## config.mk

```make
export PLATFORM = asap7
export DESIGN_NAME = tictac_game_ctrl_flat
export DESIGN_NICKNAME = d
export VERILOG_FILES = /design/src/rtl/tictac_pkg.sv /design/src/rtl/tictac_game_ctrl_if.sv /design/src/rtl/tictac_line_detect.sv /design/src/rtl/tictac_game_ctrl.sv /design/src/flat_wrapper.sv
export SDC_FILE = /design/constraint.sdc
export NUM_CORES = 1
export LEC_CHECK = 0
export BUFFER_PORTS_ARGS = -buffer_cell BUFx2_ASAP7_75t_R
export CAP_MARGIN = 20
export CORE_ASPECT_RATIO = 1.2
export CORE_MARGIN = 1.2
export CORE_UTILIZATION = 45
export CORNER = WC
export CTS_BUF_LIST = BUFx8_ASAP7_75t_R BUFx16f_ASAP7_75t_R
export DETAILED_ROUTE_END_ITERATION = 10
export GPL_TIMING_DRIVEN = 0
export PLACE_DENSITY = 0.7
export SLEW_MARGIN = 20
export SYNTH_ARGS = -nofsm -noshare
export SYNTH_HDL_FRONTEND = slang
export SYNTH_SLANG_ARGS = --single-unit
```

## constraint.sdc

```tcl
# times in ps, capacitances in fF
create_clock -name clock -period 420 [get_ports clock]
set_input_delay 21 -clock clock [delete_from_list [all_inputs] [get_ports clock]]
set_output_delay 21 -clock clock [all_outputs]
set_load 1 [all_outputs]
```

## src/rtl/tictac_pkg.sv

```systemverilog
`default_nettype none
// ============================================================================
//  Module      : tictac_pkg
//  Description : Shared types and constants for the tic-tac-toe controller:
//                FSM state encoding, square type, legal square range and the
//                eight winning-line masks (bit n-1 = square n, row-major).
//  Revision    : 1.0 - initial release
// ============================================================================
package tictac_pkg;

  typedef logic [3:0] square_t;

  typedef enum logic [2:0] {
    WAIT_H = 3'd0,
    CHK_H  = 3'd1,
    ENG    = 3'd2,
    CHK_C  = 3'd3,
    OVER   = 3'd4
  } state_t;

  localparam square_t SQ_MIN = 4'd1;
  localparam square_t SQ_MAX = 4'd9;

  localparam int NUM_LINES = 8;

  // Index 0..2 rows, 3..5 columns, 6..7 diagonals.
  localparam logic [NUM_LINES-1:0][8:0] LINE_MASKS = {
    9'h054, 9'h111,
    9'h124, 9'h092, 9'h049,
    9'h1C0, 9'h038, 9'h007
  };

  // One-hot occupancy bit for a square; all-zero when the square is out of range.
  function automatic logic [8:0] sq_mask(input square_t sq);
    logic [8:0] m;
    m = '0;
    if (sq >= SQ_MIN && sq <= SQ_MAX) begin
      m = 9'(1) << (sq - SQ_MIN);
    end
    return m;
  endfunction

endpackage
`default_nettype wire

```

## src/rtl/tictac_game_ctrl_if.sv

```systemverilog
`default_nettype none
// ============================================================================
//  Module      : tictac_game_ctrl_if
//  Description : Player/engine/result bundle of the tic-tac-toe controller.
//                slave = controller view, master = driver/environment view.
//  Revision    : 1.0 - initial release
// ============================================================================
interface tictac_game_ctrl_if;
  import tictac_pkg::*;

  logic       newGame;
  square_t    hMove;
  logic       hMoveValid;
  logic       engReq;
  square_t    engMove;
  logic       engAck;
  logic       engWin;
  square_t    cMove;
  logic [8:0] humanBoard;
  logic [8:0] compBoard;
  logic       turn;
  logic       hWin;
  logic       cWin;
  logic       draw;
  logic       fault;
  logic       gameOver;
  logic       illegal;

  modport slave (
    input  newGame, hMove, hMoveValid, engMove, engAck, engWin,
    output engReq, cMove, humanBoard, compBoard, turn,
           hWin, cWin, draw, fault, gameOver, illegal
  );

  modport master (
    output newGame, hMove, hMoveValid, engMove, engAck, engWin,
    input  engReq, cMove, humanBoard, compBoard, turn,
           hWin, cWin, draw, fault, gameOver, illegal
  );

endinterface
`default_nettype wire

```

## src/rtl/tictac_line_detect.sv

```systemverilog
`default_nettype none
// ============================================================================
//  Module      : tictac_line_detect
//  Description : Flags whether a 9-square occupancy mask completes any row,
//                column or diagonal.
//  Revision    : 1.0 - initial release
// ============================================================================
module tictac_line_detect
  import tictac_pkg::*;
(
  input  logic [8:0] mask_i,
  output logic       line_o
);

  // A line is present when every square of some line mask is occupied.
  always_comb begin
    line_o = 1'b0;
    for (int i = 0; i < NUM_LINES; i++) begin
      if ((mask_i & LINE_MASKS[i]) == LINE_MASKS[i]) begin
        line_o = 1'b1;
      end
    end
  end

endmodule
`default_nettype wire

```

## src/rtl/tictac_game_ctrl.sv

```systemverilog
`default_nettype none
// ============================================================================
//  Module      : tictac_game_ctrl
//  Description : Human-vs-engine tic-tac-toe game controller. Validates human
//                moves, requests and validates engine moves with a timeout,
//                and tracks win/draw/fault results until a new game.
//  Config      : TICTAC_LINE_DETECT_EN - when defined, wins are detected on
//                the board masks; otherwise the engine reports its own win
//                via engWin and humans can only draw.
//  Revision    : 1.0 - initial release
// ============================================================================
module tictac_game_ctrl
  import tictac_pkg::*;
#(
  parameter int ENG_TIMEOUT = 15
) (
  input  logic             clock,
  input  logic             reset,
  tictac_game_ctrl_if.slave bus
);

  localparam int c_TMO_W = (ENG_TIMEOUT < 1) ? 1 : $clog2(ENG_TIMEOUT + 1);
  localparam logic [c_TMO_W-1:0] c_TMO_LAST = c_TMO_W'(ENG_TIMEOUT - 1);

  state_t             state_q;
  logic [8:0]         hBoard_q;
  logic [8:0]         cBoard_q;
  square_t            cMove_q;
  logic               turn_q;
  logic               engReq_q;
  logic               hWin_q;
  logic               cWin_q;
  logic               draw_q;
  logic               fault_q;
  logic               gameOver_q;
  logic               illegal_q;
  logic [c_TMO_W-1:0] tmo_q;

  logic [8:0] w_occ;
  logic [8:0] w_hBit;
  logic [8:0] w_eBit;
  logic       w_hOk;
  logic       w_eOk;
  logic       w_full;
  logic       w_hLine;
  logic       w_cLine;

  assign w_occ  = hBoard_q | cBoard_q;
  assign w_hBit = sq_mask(bus.hMove);
  assign w_eBit = sq_mask(bus.engMove);
  // Out-of-range squares map to an empty mask, so a zero mask means illegal.
  assign w_hOk  = (w_hBit != '0) && ((w_hBit & w_occ) == '0);
  assign w_eOk  = (w_eBit != '0) && ((w_eBit & w_occ) == '0);
  assign w_full = (w_occ == 9'h1FF);

`ifdef TICTAC_LINE_DETECT_EN
  tictac_line_detect u_h_line (.mask_i(hBoard_q), .line_o(w_hLine));
  tictac_line_detect u_c_line (.mask_i(cBoard_q), .line_o(w_cLine));
`else
  // Engine's own win claim, captured with its accepted move.
  logic engWin_q;
  assign w_hLine = 1'b0;
  assign w_cLine = engWin_q;
`endif

  // Game FSM with registered outputs; newGame overrides every state.
  always_ff @(posedge clock or posedge reset) begin
    if (reset) begin
      state_q    <= WAIT_H;
      hBoard_q   <= '0;
      cBoard_q   <= '0;
      cMove_q    <= '0;
      turn_q     <= 1'b1;
      engReq_q   <= 1'b0;
      hWin_q     <= 1'b0;
      cWin_q     <= 1'b0;
      draw_q     <= 1'b0;
      fault_q    <= 1'b0;
      gameOver_q <= 1'b0;
      illegal_q  <= 1'b0;
      tmo_q      <= '0;
`ifndef TICTAC_LINE_DETECT_EN
      engWin_q   <= 1'b0;
`endif
    end else begin
      illegal_q <= 1'b0;
      if (bus.newGame) begin
        state_q    <= WAIT_H;
        hBoard_q   <= '0;
        cBoard_q   <= '0;
        cMove_q    <= '0;
        turn_q     <= 1'b1;
        engReq_q   <= 1'b0;
        hWin_q     <= 1'b0;
        cWin_q     <= 1'b0;
        draw_q     <= 1'b0;
        fault_q    <= 1'b0;
        gameOver_q <= 1'b0;
        tmo_q      <= '0;
`ifndef TICTAC_LINE_DETECT_EN
        engWin_q   <= 1'b0;
`endif
      end else begin
        case (state_q)
          WAIT_H: begin
            if (bus.hMoveValid) begin
              if (w_hOk) begin
                hBoard_q <= hBoard_q | w_hBit;
                turn_q   <= 1'b0;
                state_q  <= CHK_H;
              end else begin
                illegal_q <= 1'b1;
              end
            end
          end
          CHK_H: begin
            if (w_hLine) begin
              hWin_q     <= 1'b1;
              gameOver_q <= 1'b1;
              state_q    <= OVER;
            end else if (w_full) begin
              draw_q     <= 1'b1;
              gameOver_q <= 1'b1;
              state_q    <= OVER;
            end else begin
              engReq_q <= 1'b1;
              tmo_q    <= '0;
              state_q  <= ENG;
            end
          end
          ENG: begin
            if (bus.engAck) begin
              engReq_q <= 1'b0;
              if (w_eOk) begin
                cBoard_q <= cBoard_q | w_eBit;
                cMove_q  <= bus.engMove;
`ifndef TICTAC_LINE_DETECT_EN
                engWin_q <= bus.engWin;
`endif
                state_q  <= CHK_C;
              end else begin
                fault_q    <= 1'b1;
                gameOver_q <= 1'b1;
                state_q    <= OVER;
              end
            end else if (tmo_q >= c_TMO_LAST) begin
              engReq_q   <= 1'b0;
              fault_q    <= 1'b1;
              gameOver_q <= 1'b1;
              state_q    <= OVER;
            end else begin
              tmo_q <= tmo_q + 1'b1;
            end
          end
          CHK_C: begin
            if (w_cLine) begin
              cWin_q     <= 1'b1;
              gameOver_q <= 1'b1;
              state_q    <= OVER;
            end else if (w_full) begin
              draw_q     <= 1'b1;
              gameOver_q <= 1'b1;
              state_q    <= OVER;
            end else begin
              turn_q  <= 1'b1;
              state_q <= WAIT_H;
            end
          end
          OVER: begin
            state_q <= OVER;
          end
          default: begin
            state_q <= WAIT_H;
            turn_q  <= 1'b1;
          end
        endcase
      end
    end
  end

  assign bus.engReq     = engReq_q;
  assign bus.cMove      = cMove_q;
  assign bus.humanBoard = hBoard_q;
  assign bus.compBoard  = cBoard_q;
  assign bus.turn       = turn_q;
  assign bus.hWin       = hWin_q;
  assign bus.cWin       = cWin_q;
  assign bus.draw       = draw_q;
  assign bus.fault      = fault_q;
  assign bus.gameOver   = gameOver_q;
  assign bus.illegal    = illegal_q;

endmodule
`default_nettype wire

```

## src/flat_wrapper.sv

```systemverilog
// flat-port wrapper written by rule: the top's interface ports become plain ports
module tictac_game_ctrl_flat import tictac_pkg::*;
#(
  parameter int ENG_TIMEOUT = 15
)
  (clock, reset, bus_newGame, bus_hMove, bus_hMoveValid, bus_engMove, bus_engAck, bus_engWin, bus_engReq, bus_cMove, bus_humanBoard, bus_compBoard, bus_turn, bus_hWin, bus_cWin, bus_draw, bus_fault, bus_gameOver, bus_illegal);
  tictac_game_ctrl_if bus_i ();
  input  logic clock;
  input  logic reset;
  input wire logic [$bits(bus_i.newGame)-1:0] bus_newGame;
  input wire logic [$bits(bus_i.hMove)-1:0] bus_hMove;
  input wire logic [$bits(bus_i.hMoveValid)-1:0] bus_hMoveValid;
  input wire logic [$bits(bus_i.engMove)-1:0] bus_engMove;
  input wire logic [$bits(bus_i.engAck)-1:0] bus_engAck;
  input wire logic [$bits(bus_i.engWin)-1:0] bus_engWin;
  output wire logic [$bits(bus_i.engReq)-1:0] bus_engReq;
  output wire logic [$bits(bus_i.cMove)-1:0] bus_cMove;
  output wire logic [$bits(bus_i.humanBoard)-1:0] bus_humanBoard;
  output wire logic [$bits(bus_i.compBoard)-1:0] bus_compBoard;
  output wire logic [$bits(bus_i.turn)-1:0] bus_turn;
  output wire logic [$bits(bus_i.hWin)-1:0] bus_hWin;
  output wire logic [$bits(bus_i.cWin)-1:0] bus_cWin;
  output wire logic [$bits(bus_i.draw)-1:0] bus_draw;
  output wire logic [$bits(bus_i.fault)-1:0] bus_fault;
  output wire logic [$bits(bus_i.gameOver)-1:0] bus_gameOver;
  output wire logic [$bits(bus_i.illegal)-1:0] bus_illegal;
  assign bus_i.newGame = bus_newGame;
  assign bus_i.hMove = bus_hMove;
  assign bus_i.hMoveValid = bus_hMoveValid;
  assign bus_i.engMove = bus_engMove;
  assign bus_i.engAck = bus_engAck;
  assign bus_i.engWin = bus_engWin;
  assign bus_engReq = bus_i.engReq;
  assign bus_cMove = bus_i.cMove;
  assign bus_humanBoard = bus_i.humanBoard;
  assign bus_compBoard = bus_i.compBoard;
  assign bus_turn = bus_i.turn;
  assign bus_hWin = bus_i.hWin;
  assign bus_cWin = bus_i.cWin;
  assign bus_draw = bus_i.draw;
  assign bus_fault = bus_i.fault;
  assign bus_gameOver = bus_i.gameOver;
  assign bus_illegal = bus_i.illegal;
  tictac_game_ctrl #(.ENG_TIMEOUT(ENG_TIMEOUT)) u_core (.clock(clock), .reset(reset), .bus(bus_i));
endmodule
```

Word-level counts from Yosys, hierarchy flattened

Index checks and enable logic that the tools add are counted.

Add/sub/neg operators: 3
Multipliers: 0
Div/mod/pow operators: 0
Order comparisons: 5
Equal/unequal tests: 16
Shift-type cells: 2
Mux-type cells: 64
Bitwise logic cells: 5
Reductions and logical operators: 32

Operator list:

| kind                                                   | count |
|---|---|
| 2-to-1 mux 9 bit                                       | 10 |
| 2-to-1 mux 4 bit                                       | 8 |
| 2-to-1 mux 1 bit                                       | 31 |
| 2-to-1 mux 3 bit                                       | 9 |
| bitwise OR 9 bit                                       | 3 |
| != test 3 bit (second input constant)                  | 7 |
| bitwise AND 9 bit                                      | 2 |
| logical NOT 9 bit                                      | 2 |
| AND reduction 3 bit                                    | 6 |
| nonzero test 9 bit                                     | 2 |
| << shifter 1 x 4 -> 9 bit (first input constant)       | 2 |
| nonzero test 2 bit                                     | 8 |
| case mux 3 bit (5 select lines)                        | 1 |
| == test 9 bit (second input constant)                  | 1 |
| nonzero test 3 bit                                     | 3 |
| >= comparator 4 x 1 -> 1 bit (second input constant)   | 2 |
| less-or-equal comparator 4 bit (second input constant) | 2 |
| case mux 4 bit (2 select lines)                        | 1 |
| subtractor 4 x 1 -> 4 bit (second input constant)      | 2 |
| == test 3 x 2 -> 1 bit (second input constant)         | 2 |
| case mux 1 bit (3 select lines)                        | 2 |
| AND reduction 5 bit                                    | 1 |
| adder 4 x 1 -> 4 bit (second input constant)           | 1 |
| >= comparator 4 bit (second input constant)            | 1 |
| 13 further kinds                                       | 18 |

Bits in registers: 38
Latch bits: 0
Memory bits (writable): 0
Bits in read-only memories: 0
Input port bits: 14
Output and inout port bits: 30
Logic and storage cells: 141
Memories: 0

Longest topological paths before layout

Word-level depth: 10
Mapped depth: 9
Gate-level depth less buffers: 6

Least setup slack after synthesis

OpenSTA, ideal clock, no wires.

Path kind: register -> register
Start point: reg u_core.hBoard_q[6], in the netlist u_core.bus.humanBoard[6]
End point: reg u_core.cBoard_q[0], in the netlist u_core.bus.compBoard[0]
Setup time: 33.0 ps
Arrival: 419.8 ps
Data required time: 387.0 ps
Slack: -32.8 ps
Cell stages (with the launch flop): 9
Buffers on the path: 2
Clock period less this slack: 452.8 ps
Cells stage by stage: DFFASRHQNx1 > INVx1 > OA211x2 > OA211x2 > OR4x2 > NOR2x2 > BUFx6f > AO32x1 > BUFx3

Word-level cells in the longest chain between the ends: 6

Ends and longest elaborated chain:

| what                                 | RTL line                | RTL |
|---|---|---|
| start: declaration                   | tictac_game_ctrl.sv:26  | `logic [8:0] hBoard_q;` |
| start signal: assignment             | tictac_game_ctrl.sv:108 | `hBoard_q <= hBoard_q \| w_hBit;` |
| bitwise OR 9 bit                     | tictac_game_ctrl.sv:48  | `assign w_occ = hBoard_q \| cBoard_q;` |
| bitwise AND 9 bit                    | tictac_game_ctrl.sv:53  | `assign w_eOk = (w_eBit != '0) && ((w_eBit & w_occ) == '0);` |
| logical NOT 9 bit                    | tictac_game_ctrl.sv:53  |  |
| logical AND 1 bit                    | tictac_game_ctrl.sv:53  |  |
| nonzero test 2 bit (no source line)  | -                       |  |
| AND reduction 3 bit (no source line) | -                       |  |
| end signal: assignment               | tictac_game_ctrl.sv:135 | `cBoard_q <= cBoard_q \| w_eBit;` |
| end: declaration                     | tictac_game_ctrl.sv:27  | `logic [8:0] cBoard_q;` |

No other way between the ends.
A chain may end at the register's enable or synchronous reset.

Worst setup path in the final report

Start point: reg u_core.hBoard_q[4], in the netlist u_core.bus.humanBoard[4]
End point: reg u_core.tmo_q[2]

Word-level cells in the longest chain between the ends: 4

Ends and longest elaborated chain:

| what                                 | RTL line                | RTL |
|---|---|---|
| bitwise OR 9 bit                     | tictac_game_ctrl.sv:48  |  |
| == test 9 bit                        | tictac_game_ctrl.sv:54  | `assign w_full = (w_occ == 9'h1FF);` |
| != test 3 bit (no source line)       | -                       |  |
| AND reduction 4 bit (no source line) | -                       |  |
| end signal: assignment               | tictac_game_ctrl.sv:152 | `tmo_q <= tmo_q + 1'b1;` |
| end: declaration                     | tictac_game_ctrl.sv:37  | `logic [c_TMO_W-1:0] tmo_q;` |

No other way between the ends.

==> summary.md <==
| Metric | Value |
|---|---|
| Fin Setup TNS | `-326 ps` |
| First-pass GRT wire length | `about 1.2 mm` |
| Detailed-placement wirelength estimate | `568 microns` |
| Clk buf depth | `2` |
| Layout Nets | `368` |
| DR DRC count | `0` |
| Area occupied by multi-input gates | `16.2 sq um` |
| DRT M2 WL | `258 microns` |
| Critical path class | `reg2reg` |
| Worst Path Arrival | `479 ps` |
| Hold_sp | `bus_hMoveValid` |
| Worst Hold Class | `in2reg` |
| Most frequent cells in the layout | `67 x BUFx2, 47 x INVx1, 37 x DFFASRHQNx1, 37 x TIEHIx1, 17 x AND2x2` |
| Sequential Power Share | `31.5%` |
| I/O pin cnt | `44` |
| Reg area | `14.0 sq um` |
| Cell Area, Placed | `39.9 sq um` |
| Max FO, Critical Path | `6` |
| Clk root buf | `BUFx8` |
| Xor/xnor share of the synthesized area | `0%` |
| Fillers | `393` |
| LEAKAGE | `510 nW` |
| Largest net degree at the start of global routing | `16` |
| Via Count | `2699` |
| CTS Sinks | `37` |
| Final Instance Area | `44.1 sq um` |
| Primary FF master, synth | `DFFASRHQNx1` |
| Initial Utilization | `between 40% and 50%` |
| Die Span Y | `11.8 microns` |
| Compound-Gate Fraction of Synth Area | `21.7%` |
| Reg2reg path depth | `6` |
| Reg2reg end | `u_core.tmo_q[2]` |
| Post-Syn Area per Cell | `0.135 sq um` |
| Hold Crit Endpoint | `u_core.bus.illegal` |
| Core Rows | `34` |
| Max frequency | `2.25 GHz` |
| Post-DR wirelength/cell | `1.77 microns` |
| Antenna cells | `0` |
| Drt first pass iters | `3` |
| Placeable core area | `71.4 sq um` |
| Routed Antenna Nets | `0` |
| Final hold vios | `0` |
| PortBufs | `39` |
| Adder-Cell Fraction of Synth Area | `0%` |
| Final setup fails | `23` |
| Final worst slack | `-24.3 ps` |
| Period utilisation layout | `106%` |
| Synth Cell Area | `33.1 sq um` |
| Initial DRC Count | `66` |
| Die width | `10.2 microns` |
| M3 wire length | `391 microns` |
| Tmin final | `444 ps` |
| Fin. max-slew vios | `0` |
| Slew HR | `63.5%` |
| Ys Warns | `1` |
| Switch share | `about a third` |
| Clock network fraction of design power | `32.7%` |
| Clock-pin slew on the worst setup and hold paths | `23 ps` |
| Max Cap Viol | `0` |
| Share of cells above drive strength 1 | `approximately 40%` |
| CTS tree | `built` |
| Clock latency on the worst-skew pair | `67 ps` |
| Yosys reg bits | `37` |
| Distinct cells, synth | `35` |
| Cells after Synth | `245` |
| RePlAce Congestion | `0.519` |
| Worst setup EP type | `flip-flop` |
| Simple-Gate Fraction of Synth Area | `between 20% and 30%` |
| Least-Margin Pin Slew | `117 ps` |
| CTS Buf Count | `5` |
| RSZ-0062 raised after global routing | `yes` |
| H-tree lvl count | `2` |
| Most common cell after layout, fill and taps aside | `BUFx2` |
| Power Internal | `roughly 140 uW` |
| Worst Setup Start Kind | `flip-flop` |
| IR drop worst, VDD | `2430 uV` |
| Vias in the first global route | `2541` |
| Register area share after synthesis | `42.3%` |
| Clk_skew | `3.35 ps` |
| Area of the die | `between 100 and 150 sq um` |
| Vias per std cell | `6.38` |
| Largest family of logic cells by synthesized area | `simple AND/OR/NAND/NOR gates` |
| GRT Total Usage | `under 10%` |
| Area grow syn2layout | `33.2%` |
| WL M4 | `around 70 microns` |
| Pwr/cell area | `between 5000 and 6000 nW/um^2` |
| Synth async-reset ratio | `100%` |
| Reg2Reg Setup Slack | `-24 ps` |
| Worst Path Required | `454 ps` |
| Total Wirelength | `748 microns` |
| Logic pwr share | `35.8%` |
| Failing checks | `negative setup slack` |
| NetSw | `77.9 uW` |
| WHS Path Cells | `3` |
| DP Worst Slack | `-62.3 ps` |
| Status | `finished, violations left` |
| Hold_ws | `6.93 ps` |
| Worst r2r src | `u_core.bus.humanBoard[4]` |
| Remaining Overflow, GRT | `0` |
==> cell type report <==
class	instances	area share (%)
multi-input combinational	140	36.6
sequential	37	31.8
timing repair buffer	75	13.8
inverter	48	4.79
tap	68	4.49
tie	38	3.77
clock buffer	7	2.78
buffer	9	1.85
clock inverter	1	0.132
==> worst max-delay path by stage <==
| stage | from | end | slack, ps | cells after the start |
|---|---|---|---|---|
| CTS | u_core.bus.humanBoard[6] | u_core.bus.compBoard[7] | -30 | 8 |
| global route | u_core.bus.humanBoard[4] | u_core.tmo_q[2] | -33 | 6 |
| detailed placement | u_core.bus.humanBoard[4] | u_core.bus.compBoard[0] | -62 | 8 |
| floorplan | u_core.bus.humanBoard[6] | u_core.bus.compBoard[0] | -32 | 8 |
| global placement | u_core.bus.humanBoard[4] | u_core.bus.compBoard[1] | -64 | 8 |
| finish | u_core.bus.humanBoard[4] | u_core.tmo_q[2] | -24 | 6 |
==> routing by layer <==
layer  vias to the layer above  global-route usage [%]  part of all wire, %
M5                           0                    1.78                  3.5
M4                          29                    2.31                  9.6
M3                         178                    17.1                   52
M2                        1463                    16.4                   34
M1                        1029                       -                    -
M6                           0                       0                    0
M7                           -                       0                    0
==> critical path, stage by stage (launching register included) <==
cell         delay, ps
DFFASRHQNx1        107
AND2x2              45
OR5x1               71
OR4x2               84
AO211x2             52
OA21x2              33
OAI22x1             19
==> flip-flops by register name, indices dropped and copies added, names as in the netlist <==
register and cells:
u_core.bus.turn 1, u_core.bus.illegal 1, u_core.bus.engReq 1, u_core.bus.draw 1
u_core.engWin_q 1, u_core.bus.gameOver 1, u_core.bus.cWin 1, u_core.bus.fault 1
u_core.tmo_q 4, u_core.bus.compBoard 9, u_core.state_q 3, u_core.bus.humanBoard 9
u_core.bus.cMove 4
==> cell families (layout without fill, tap and decap cells) <==
logic type,Yosys count,after routing
compound gates,57,57
simple gates,83,83
other cells,2,38
flops,37,37
buf+inv,66,140
==> Yosys cell counts, drive strengths merged, types with 6 or more instances <==
| library cell | n | area, sq um |
|---|---|---|
| OAI22 | 7 | 1.02 |
| AO32 | 9 | 1.05 |
| INV | 48 | 2.10 |
| NOR2 | 7 | 0.671 |
| AND3 | 14 | 1.22 |
| AND2 | 18 | 1.63 |
| BUF | 18 | 1.50 |
| OR3 | 7 | 0.612 |
| OR5 | 7 | 0.816 |
| OA21 | 7 | 0.714 |
| DFFASRHQN | 37 | 14.0 |
| AO22 | 7 | 0.919 |
| OR4 | 6 | 0.627 |
| NAND2 | 7 | 0.612 |
==> power by group through the flow <==
stage / Combinational [mW] / Sequential [mW] / Clock, mW
2_1_floorplan: 0.0578 / 0.0699 / 0
3_3_place_gp: 0.0699 / 0.0709 / 0
3_5_place_dp: 0.0712 / 0.0710 / 0
4_1_cts: 0.0773 / 0.0696 / 0.0726
5_1_grt: 0.0829 / 0.0703 / 0.0756
6_report: 0.0793 / 0.0696 / 0.0723
==> stage by stage <==
step | instances | util [%] | total power, mW
floorplan | 281 | - | 0.128
global placement | 388 | 55.4 | 0.141
detailed placement | 390 | 55.9 | 0.142
CTS | 422 | 61.4 | 0.219
global route | 423 | 61.8 | 0.229
finish | 423 | 61.8 | 0.221
==> what timing repair did <==
item	in CTS	in global routing
endpoints found under the hold margin	15	1
setup buffers	22	4
endpoints found under the setup margin	33	30
gates resized for setup	13	9
cloned	1	0
hold buffers	6	1
pin swaps	26	18
Power figures use the tool's default switching activity.
